## config.mk

```make
export PLATFORM = asap7
export DESIGN_NAME = fetch_sequencer
export DESIGN_NICKNAME = d
export VERILOG_FILES = /design/src/rtl/fetch_sequencer.sv
export SDC_FILE = /design/constraint.sdc
export NUM_CORES = 1
export LEC_CHECK = 0
export BUFFER_PORTS_ARGS = -buffer_cell BUFx2_ASAP7_75t_R
export CAP_MARGIN = 25
export CORE_MARGIN = 1
export CORE_UTILIZATION = 35
export CORNER = BC
export CTS_CLUSTER_SIZE = 40
export DETAILED_ROUTE_END_ITERATION = 12
export HOLD_SLACK_MARGIN = 5.0
export PLACE_DENSITY = 0.57
export SLEW_MARGIN = 40
export SYNTH_ARGS = -nofsm -noshare
export SYNTH_HDL_FRONTEND = slang
export SYNTH_SLANG_ARGS = --single-unit
```

## constraint.sdc

```tcl
# times in ps, capacitances in fF
create_clock -name clk -period 1190 [get_ports clk]
set_input_delay 178.5 -clock clk [delete_from_list [all_inputs] [get_ports clk]]
set_output_delay 178.5 -clock clk [all_outputs]
set_load 5 [all_outputs]
```

## src/rtl/fetch_sequencer.sv

```systemverilog
// rtl/fetch_sequencer.sv - byte-serial Y86-64 instruction fetch and decode sequencer
// Reads one instruction byte per accepted request and presents the decoded fields.
module fetch_sequencer #(
  parameter logic [63:0] RESET_PC = 64'h0
) (
  input  logic        clk,
  input  logic        reset,
  output logic        imem_req,
  output logic [63:0] imem_addr,
  input  logic        imem_ack,
  input  logic [7:0]  imem_data,
  input  logic        imem_err,
  output logic [7:0]  opcode,
  output logic [3:0]  rA,
  output logic [3:0]  rB,
  output logic [63:0] valC,
  output logic [63:0] valP,
  output logic [63:0] pc,
  output logic [1:0]  stat,
  output logic        instr_valid,
  input  logic        instr_ready,
  input  logic        pc_load,
  input  logic [63:0] next_pc
);
  typedef enum logic [1:0] {FETCH, PRESENT, WAIT_PC, STOP} state_t;

  localparam logic [1:0] STAT_AOK = 2'b00;
  localparam logic [1:0] STAT_HLT = 2'b01;
  localparam logic [1:0] STAT_ADR = 2'b10;
  localparam logic [1:0] STAT_INS = 2'b11;

  state_t      r_state, w_state_next;
  logic [3:0]  r_idx, r_len;
  logic [63:0] r_pc, r_valc, r_valp;
  logic [7:0]  r_opcode;
  logic [3:0]  r_ra, r_rb;
  logic [1:0]  r_stat;

  logic        w_capture, w_valid0, w_last;
  logic [3:0]  w_len0;
  logic [2:0]  w_cpos;

  assign w_capture = imem_req && imem_ack;

  // Length and ifun legality of the byte on imem_data, read as byte 0.
  always_comb begin
    w_len0   = 4'd1;
    w_valid0 = 1'b0;
    case (imem_data[7:4])
      4'h0, 4'h1, 4'h9: begin w_len0 = 4'd1;  w_valid0 = (imem_data[3:0] == 4'h0); end
      4'h2:             begin w_len0 = 4'd2;  w_valid0 = (imem_data[3:0] <= 4'h6); end
      4'h3, 4'h4, 4'h5: begin w_len0 = 4'd10; w_valid0 = (imem_data[3:0] == 4'h0); end
      4'h6:             begin w_len0 = 4'd2;  w_valid0 = (imem_data[3:0] <= 4'h3); end
      4'h7:             begin w_len0 = 4'd9;  w_valid0 = (imem_data[3:0] <= 4'h6); end
      4'h8:             begin w_len0 = 4'd9;  w_valid0 = (imem_data[3:0] == 4'h0); end
      4'hA, 4'hB:       begin w_len0 = 4'd2;  w_valid0 = (imem_data[3:0] == 4'h0); end
      default:          begin w_len0 = 4'd1;  w_valid0 = 1'b0; end
    endcase
  end

  assign w_last = (r_idx == 4'd0) ? (!w_valid0 || (w_len0 == 4'd1))
                                  : (r_idx == (r_len - 4'd1));
  // The constant starts at byte 1 for 9-byte formats, byte 2 for 10-byte formats.
  assign w_cpos = (r_len == 4'd9) ? 3'(r_idx - 4'd1) : 3'(r_idx - 4'd2);

  always_ff @(posedge clk) begin
    if (reset) r_state <= FETCH;
    else       r_state <= w_state_next;
  end

  always_comb begin
    w_state_next = r_state;
    case (r_state)
      FETCH:   if (w_capture && (imem_err || w_last)) w_state_next = PRESENT;
      PRESENT: if (instr_ready) w_state_next = (r_stat == STAT_AOK) ? WAIT_PC : STOP;
      WAIT_PC: if (pc_load) w_state_next = FETCH;
      default: w_state_next = r_state;
    endcase
  end

  always_ff @(posedge clk) begin
    if (reset) begin
      r_pc     <= RESET_PC;
      r_idx    <= 4'd0;
      r_len    <= 4'd1;
      r_stat   <= STAT_AOK;
      r_opcode <= 8'h00;
      r_ra     <= 4'hF;
      r_rb     <= 4'hF;
      r_valc   <= 64'h0;
      r_valp   <= 64'h0;
    end else begin
      case (r_state)
        FETCH: begin
          if (w_capture) begin
            if (imem_err) begin
              r_stat <= STAT_ADR;
            end else if (r_idx == 4'd0) begin
              r_opcode <= imem_data;
              r_len    <= w_len0;
              r_idx    <= 4'd1;
              if (!w_valid0) begin
                r_stat <= STAT_INS;
                r_valp <= r_pc + 64'd1;
              end else begin
                r_valp <= r_pc + {60'h0, w_len0};
                if (imem_data == 8'h00) r_stat <= STAT_HLT;
              end
            end else begin
              r_idx <= r_idx + 4'd1;
              if ((r_idx == 4'd1) && (r_len != 4'd9)) begin
                r_ra <= imem_data[7:4];
                r_rb <= imem_data[3:0];
              end else begin
                r_valc[{w_cpos, 3'b000} +: 8] <= imem_data;
              end
            end
          end
        end
        WAIT_PC: begin
          if (pc_load) begin
            r_pc     <= next_pc;
            r_idx    <= 4'd0;
            r_len    <= 4'd1;
            r_stat   <= STAT_AOK;
            r_opcode <= 8'h00;
            r_ra     <= 4'hF;
            r_rb     <= 4'hF;
            r_valc   <= 64'h0;
            r_valp   <= 64'h0;
          end
        end
        default: begin
        end
      endcase
    end
  end

  assign imem_req    = (r_state == FETCH) && !reset;
  assign imem_addr   = r_pc + {60'h0, r_idx};
  assign instr_valid = (r_state == PRESENT);
  assign opcode      = r_opcode;
  assign rA          = r_ra;
  assign rB          = r_rb;
  assign valC        = r_valc;
  assign valP        = r_valp;
  assign pc          = r_pc;
  assign stat        = r_stat;
endmodule
```

==> results.py, run 1 <==
metrics = {
    "critical_path": {
        "crit_chain": "OR2x2, INVx1, FAx1, MAJx2, MAJx2, OR3x1, OR3x1, OR3x1, OR2x2, OA21x2, NOR2x1, BUFx2",
        "slowest_delay_ps": 80,
        "critPathSlowestCell": "DFFHQNx1",
        "crit_family": "simple AND/OR/NAND/NOR gates",
        "worstPathRequired_ps": 1012,
        "reg2reg_slack_ps": 795,
        "path_class": "register to output pin",
        "r2r_start": "r_state[0]",
        "timing.critical_path.mode_cell": "OR3x1",
        "timing.rr.end": "valP[51]",
        "crit_arrival_ps": 478,
        "critPathCaptureType": "output pin",
        "reg2reg_depth": 6,
        "crit_buf_inv": 2,
        "crit_path_max_fanout": 20,
        "cp-start-kind": "register",
    },
    "floorplan": {
        "initial_core_util": 0.356,
        "die_area_um2": 599,
        "ios": 354,
        "core_um2": 496,
        "core.rowCount": 82,
        "die_x_um": 24.5,
        "die_height_um": 24.5,
    },
    "timing": {
        "post-route-period-util": 0.552,
        "maxSlewViolCount": 0,
        "worst_pin_slew_ps": 180,
        "final.setup.tns_ps": 0,
        "timing.final.hold_violations": 0,
        "setup_violations": 0,
        "max_freq_mhz": 1520,
        "grt_setup_unrepaired": "no",
        "skew_ps": 7.99,
        "post-route-min-period_ps": 656,
        "max_slew_margin": 0.437,
    },
    "detailed_routing": {
        "vias": 14873,
        "drtAntennaViolNets": 0,
        "avgViaCountPerCell": 7.68,
        "wire_per_inst_um": 2.90,
        "first_pass_iters": 4,
        "postRouteWirelength_um": 5630,
        "drt_iter0_markers": 295,
        "drc": 0,
    },
    "logic_synthesis": {
        "synthCells": 1494,
        "synth.distinct_cells": 37,
        "netlist_top_cells_area": "DFFHQNx1, OR3x1, OR2x2",
        "synth_seq_area_share": 0.361,
        "syn-num-nets": 1573,
        "syn_area_um2": 177,
        "ys.flop_type": "DFFHQNx1",
        "synth_most_common_cell": "INVx1",
        "ys_warn_count": 1,
        "yosysTopAreaCell": "DFFHQNx1",
        "yosys-top-cells-count": "INVx1, DFFHQNx1, OR3x1, OR2x2, NAND2x1",
        "synth_top_area_share": 0.361,
        "async_reset_ff_frac": 0,
        "synth_seq_cells": 219,
        "synth_area_per_cell_um2": 0.118,
    },
    "placed_design": {
        "dp_hpwl_um": 4290,
        "place_area_um2": 200,
        "io_buffers": 353,
        "dpl.cell_count": 1910,
        "gp_congestion": 0.648,
    },
    "run": {
        "cap_violations": 0,
    },
    "clock_tree": {
        "cts_setup_buffers": 0,
        "worstSkewPairLatency_ps": 66,
        "cts_buffers": 14,
        "cts_hold_buffers": 0,
        "ctsLongestPathBuffers": 3,
        "cts_tree": "done",
        "clock_sinks": 219,
        "cts.htree.levels": 1,
        "cts.clk_slew.worst_paths_ps": 15,
        "cts-resized-gates": 0,
        "root_buffer": "BUFx8",
    },
    "finish": {
        "syn_to_final_growth_pct": 17.2,
        "n_antenna_cell": 0,
        "stdcell_count": 1937,
        "drive_above_1_share": 0.412,
        "finalNetCount": 1846,
        "multi_input_area_um2": 94.3,
        "register_area_um2": 63.9,
        "num-fill-cells": 2617,
        "design_area_um2": 207,
    },
    "grt": {
        "grt_max_degree": 81,
        "grt_usage": 0.109,
        "grt_pass1_wl_um": 8040,
        "grt-ovfl-total": 0,
        "grt_pass1_vias": 13511,
    },
    "min_path": {
        "whs_endpoint": "valP[24]",
        "hp-class": "register to register",
        "hold_start": "valP[24]",
        "hold_path_depth": 2,
    },
    "power_and_ir_drop": {
        "ir_drop_mv": 1.12,
        "total_power_mw": 0.631,
        "power_density_mw_per_mm2": 3050,
        "p_leak_nw": 145,
    },
    "outcome": {
        "status": "complete, no violations",
    },
}
how the worst max path moves through the flow:
stage	depth (start not counted)	slack, ps	startpoint	end
2_1_floorplan	15	659	r_idx[0]	imem_addr[53]
3_3_place_gp	7	605	pc_load	valP[49]
3_5_place_dp	12	607	r_idx[0]	imem_addr[53]
4_1_cts	12	537	r_idx[0]	imem_addr[53]
5_1_grt	12	520	r_idx[0]	imem_addr[53]
6_report	12	534	r_idx[0]	imem_addr[53]
area by class of cell:
cell class / instances / share of cell area
clock inverter: 2 / 0.000844
clock buffer: 20 / 0.0281
sequential: 219 / 0.308
inverter: 239 / 0.0506
tap: 164 / 0.0231
multi-input combinational: 930 / 0.455
timing repair buffer: 363 / 0.135
flip-flops by register name, indices dropped and copies added (netlist names):
name     count
pc          64
valC        64
valP        64
opcode       8
rA           4
rB           4
r_idx        4
r_len        3
r_state      2
stat         2
per-stage QoR:
| stage | util | worst slack, ps | hold slack (ps) |
|---|---|---|---|
| 2_1_floorplan | - | 659 | 43.6 |
| 3_3_place_gp | 0.402 | 605 | 43.3 |
| 3_5_place_dp | 0.403 | 607 | 43.3 |
| 4_1_cts | 0.415 | 537 | 43.7 |
| 5_1_grt | 0.418 | 520 | 44.8 |
| 6_report | 0.418 | 534 | 43.6 |
cell families (layout without fill, tap and decap cells):
kind of cell	count (synthesis)	after routing	share of synthesized area
flops	219	219	0.361
buf+inv	345	624	0.106
xor+xnor	36	36	0.0327
simple gates	572	572	0.294
compound gates	317	317	0.202
fa+ha+maj	5	5	0.00412
power breakdown:
group / switching [mW] / internal, mW / total, mW
Combinational: 0.0527 / 0.0354 / 0.0882
Sequential: 0.00997 / 0.288 / 0.298
Clock: 0.105 / 0.140 / 0.245
worst min-delay path, delay by kind of cell, from the launching register on:
kind                   cells  cell delay, ps
flip-flops                 1              35
AO/OA/AOI/OAI              1              14
buffers and inverters      1               7
per-layer routing:
layer	global-route usage	up-vias	wire length, µm
M5	0.0351	10	329
M4	0.0390	290	624
M6	0	4	0
M2	0.236	7897	2070
M7	0.000756	-	4
M3	0.220	1117	2600
M1	-	5555	-
placed cells by master (no fill, tap or decap), types with 3 or more instances in the layout:
cell	netlist	layout
AOI21x1	65	65
NOR2x1	52	52
AOI22x1	3	3
XOR2x2	3	3
OA21x2	56	56
AND2x2	36	36
OR5x1	21	21
OA211x2	78	78
BUFx16f	0	17
BUFx3	6	3
BUFx2	93	353
DFFHQNx1	219	219
OAI21x1	19	19
AO32x1	52	52
MAJx2	4	4
XNOR2x2	32	32
INVx1	238	237
NAND2x1	108	108
BUFx8	0	3
NOR3x1	6	6
OR2x2	126	126
AO21x1	33	33
AND3x1	21	20
OR4x1	52	52
AND4x1	5	5
OR3x1	144	143
No activity file was read; power rests on OpenSTA's default activity.
==> run 2, diff against run 1 <==
clock period = 610 ps   (was 1190 ps; I/O delays follow)
==> results.py, run 2 (synthesized netlist as in run 1, its figures left out) <==
metrics = {
    "outcome": {
        "status": "complete, no violations",
    },
    "floorplan": {
        "die_area_um2": 599,
        "die_height_um": 24.5,
        "initial_core_util": 0.356,
        "ios": 354,
        "core_um2": 496,
        "core.rowCount": 82,
        "die_x_um": 24.5,
    },
    "critical_path": {
        "crit_chain": "INVx1, FAx1, MAJx2, MAJx2, OR3x1, OR3x1, OR3x1, OR2x2, OA21x2, NOR2x1, BUFx2",
        "crit_buf_inv": 2,
        "crit_family": "simple AND/OR/NAND/NOR gates",
        "cp-start-kind": "register",
        "path_class": "register to output pin",
        "crit_arrival_ps": 468,
        "worstPathRequired_ps": 519,
        "timing.critical_path.mode_cell": "OR3x1",
        "critPathSlowestCell": "DFFHQNx1",
        "slowest_delay_ps": 65,
        "setup.worst_path.start": "r_idx[1]",
        "crit_path_max_fanout": 14,
        "critPathCaptureType": "output pin",
        "r2r_start": "r_state[1]",
    },
    "timing": {
        "final.setup.tns_ps": 0,
        "grt_setup_unrepaired": "no",
        "skew_ps": 6.30,
        "max_freq_mhz": 1790,
        "fin_hold_ws_ps": 43.9,
        "setup_violations": 0,
        "worst_pin_slew_ps": 172,
        "post-route-min-period_ps": 559,
        "max_slew_margin": 0.464,
        "timing.final.hold_violations": 0,
        "post-route-period-util": 0.917,
        "maxSlewViolCount": 0,
        "finalWorstSetupSlack_ps": 50.6,
    },
    "placed_design": {
        "gp_congestion": 0.645,
        "place_area_um2": 200,
        "io_buffers": 353,
        "dpl.cell_count": 1913,
        "dp_slack_ps": 126,
        "dp_hpwl_um": 4250,
    },
    "finish": {
        "final_common_cell": "BUFx2",
        "finalNetCount": 1849,
        "design_area_um2": 207,
        "drive_above_1_share": 0.414,
        "register_area_um2": 63.9,
        "num-fill-cells": 2609,
        "multi_input_area_um2": 94.3,
        "stdcell_count": 1941,
        "n_antenna_cell": 0,
        "fin_util": 0.417,
        "syn_to_final_growth_pct": 17.1,
        "layout_common_cells": "BUFx2, INVx1, DFFHQNx1",
    },
    "detailed_routing": {
        "first_pass_iters": 4,
        "postRouteWirelength_um": 5670,
        "avgViaCountPerCell": 7.70,
        "drtAntennaViolNets": 0,
        "wire_per_inst_um": 2.92,
        "drc": 0,
        "vias": 14947,
        "drt_iter0_markers": 280,
    },
    "power_and_ir_drop": {
        "power_density_mw_per_mm2": 5850,
        "ir_drop_mv": 2.46,
        "p_leak_nw": 143,
        "total_power_mw": 1.21,
    },
    "clock_tree": {
        "worstSkewPairLatency_ps": 66,
        "clock_sinks": 219,
        "cts.htree.levels": 1,
        "cts_setup_buffers": 0,
        "ctsLongestPathBuffers": 3,
        "cts_buffers": 15,
        "root_buffer": "BUFx8",
        "cts.clk_slew.worst_paths_ps": 13,
        "cts-resized-gates": 0,
        "cts_hold_buffers": 0,
        "cts_tree": "done",
    },
    "grt": {
        "grt_max_degree": 70,
        "grt_pass1_vias": 13648,
        "grt-ovfl-total": 0,
        "grt_pass1_wl_um": 8140,
        "grt_usage": 0.110,
    },
    "run": {
        "cap_violations": 0,
    },
    "min_path": {
        "hp-class": "register to register",
        "hold_start": "valP[54]",
    },
}
-- run 2: final cells by class --
cell class                      count  area share
Clock buffer                       22      0.0260
Clock inverter                      2     0.00225
Inverter                          239      0.0506
Multi-Input combinational cell    930       0.455
Sequential cell                   219       0.308
Tap cell                          164      0.0231
Timing Repair Buffer              365       0.134
-- run 2: worst min-delay path: cells and delay by family, from the launching register on --
family / cells / cell delay (ps)
flops: 1 / 35
compound gates: 1 / 14
buf+inv: 1 / 7
-- run 2: worst paths after layout --
kind,end,slack (ps),cells past startpoint
worst max-delay path,imem_addr[53],51,11
worst min-delay path,valP[54],44,2
worst max register to register,valP[41],224,8
worst min register to register,valP[54],44,2
-- run 2: layer usage --
| layer | global-route usage | routed length, µm | up-vias |
|---|---|---|---|
| M2 | 0.239 | 2070 | 7983 |
| M5 | 0.0377 | 350 | 4 |
| M1 | - | - | 5563 |
| M3 | 0.218 | 2620 | 1088 |
| M4 | 0.0406 | 612 | 305 |
| M6 | 0 | 0 | 4 |
| M7 | 0.00180 | 13 | - |
-- run 2: power breakdown --
| group | internal [mW] | switching, mW | leakage (nW) |
|---|---|---|---|
| Sequential | 0.563 | 0.0180 | 35.7 |
| Combinational | 0.0688 | 0.104 | 102 |
| Clock | 0.245 | 0.211 | 5.49 |
| Total | 0.877 | 0.333 | 143 |
==> run 3, diff against run 2 <==
BUFFER_PORTS_ARGS = unset   (was -buffer_cell BUFx2_ASAP7_75t_R)
CORE_UTILIZATION = 30   (was 35)
DONT_BUFFER_PORTS = 1   (was unset)
PLACE_DENSITY = 0.45   (was 0.57)
==> results.py, run 3 (synthesized netlist as in run 1, its figures left out) <==
metrics = {
    "detailed_routing": {
        "postRouteWirelength_um": 5910,
        "first_pass_iters": 4,
        "drtAntennaViolNets": 0,
        "avgViaCountPerCell": 8.48,
        "wire_per_inst_um": 3.70,
        "drt_iter0_markers": 333,
        "drc": 0,
        "vias": 13543,
    },
    "run": {
        "cap_violations": 0,
    },
    "grt": {
        "grt_pass1_vias": 12056,
        "grt_pass1_wl_um": 8240,
        "grt-ovfl-total": 0,
        "grt_usage": 0.0978,
        "grt_max_degree": 80,
    },
    "timing": {
        "timing.final.hold_violations": 0,
        "grt_setup_unrepaired": "no",
        "max_slew_margin": 0.366,
        "worst_pin_slew_ps": 203,
        "max_freq_mhz": 1800,
        "skew_ps": 8.15,
        "setup_violations": 0,
        "post-route-min-period_ps": 557,
        "fin_hold_ws_ps": 18.5,
        "maxSlewViolCount": 0,
        "final.setup.tns_ps": 0,
        "finalWorstSetupSlack_ps": 53.5,
        "post-route-period-util": 0.912,
    },
    "finish": {
        "stdcell_count": 1597,
        "final_common_cell": "INVx1",
        "drive_above_1_share": 0.265,
        "n_antenna_cell": 0,
        "syn_to_final_growth_pct": 1.79,
        "finalNetCount": 1490,
        "layout_common_cells": "INVx1, DFFHQNx1, OR3x1",
    },
    "clock_tree": {
        "cts_buffers": 14,
        "cts_hold_buffers": 0,
        "cts.htree.levels": 1,
        "root_buffer": "BUFx8",
        "cts.clk_slew.worst_paths_ps": 17,
        "ctsLongestPathBuffers": 3,
        "worstSkewPairLatency_ps": 67,
        "clock_sinks": 219,
        "cts_tree": "done",
        "cts_setup_buffers": 0,
        "cts-resized-gates": 0,
    },
    "placed_design": {
        "dp_hpwl_um": 4410,
        "dp_slack_ps": 128,
        "io_buffers": 0,
        "gp_congestion": 0.587,
        "dpl.cell_count": 1572,
    },
    "floorplan": {
        "die_height_um": 26.3,
        "core_um2": 583,
        "ios": 354,
        "die_x_um": 26.3,
        "core.rowCount": 89,
        "initial_core_util": 0.303,
        "die_area_um2": 690,
    },
    "critical_path": {
        "cp-start-kind": "register",
        "crit_path_max_fanout": 14,
        "worstPathRequired_ps": 519,
        "crit_arrival_ps": 465,
        "path_class": "register to output pin",
        "critPathCaptureType": "output pin",
    },
    "power_and_ir_drop": {
        "ir_drop_mv": 2.12,
        "p_leak_nw": 119,
        "power_density_mw_per_mm2": 6430,
    },
    "outcome": {
        "status": "complete, no violations",
    },
    "min_path": {
        "hp-class": "input port to register",
    },
}
[run 3: changes by cell type in the layout (fill, tap and decap cells not counted), sizes merged]
cell / delta
BUF: -359
INV: +2
CKINVDC: -1
[run 3: worst paths after layout]
kind / end / start / depth (start not counted) / slack (ps)
worst max-delay path: imem_addr[53] / r_idx[1] / 10 / 53
worst min-delay path: valC[2] / reset / 1 / 19
worst max register to register: valP[41] / r_state[1] / 8 / 223
worst min register to register: valC[3] / valC[3] / 2 / 45
[run 3: per-stage QoR]
| stage | instance area (µm²) | total power [mW] | util |
|---|---|---|---|
| after floorplan | 177 | 0.727 | - |
| after global placement | 174 | 0.735 | 0.299 |
| after detailed placement | 174 | 0.735 | 0.299 |
| after CTS | 180 | 1.16 | 0.308 |
| after global routing | 180 | 1.19 | 0.309 |
| final | 180 | 1.16 | 0.309 |
[run 3: power breakdown]
part           total (mW)  switching [mW]  internal, mW
clock network       0.436           0.208         0.228
logic               0.140          0.0946        0.0451
registers           0.581          0.0183         0.563
total                1.16           0.321         0.836
[run 3: layout make-up]
type | count | area [µm²]
Clock buffer | 21 | 5.02
Clock inverter | 3 | 0.262
Fill cell | 2839 | 403
Inverter | 239 | 10.5
Multi-Input combinational cell | 930 | 94.3
Sequential cell | 219 | 63.9
Tap cell | 178 | 5.19
Timing Repair Buffer | 7 | 0.904
[run 3: worst max-delay path: stages, from the launching register on]
cell and delay [ps]:
DFFHQNx1 65, INVx1 35, FAx1 31, MAJx2 27
MAJx2 30, OR3x1 48, OR3x1 56, OR3x1 37
OR2x2 23, OA21x2 20, NOR2x1 19
[run 3: routing by layer]
metal	share of wire	vias up	routed length, µm	global-route usage
M7	0	-	0	0
M6	0	0	0	0
M5	0.059	0	346	0.0321
M4	0.096	258	567	0.0396
M3	0.47	964	2800	0.200
M2	0.37	7476	2190	0.205
M1	-	4845	-	-
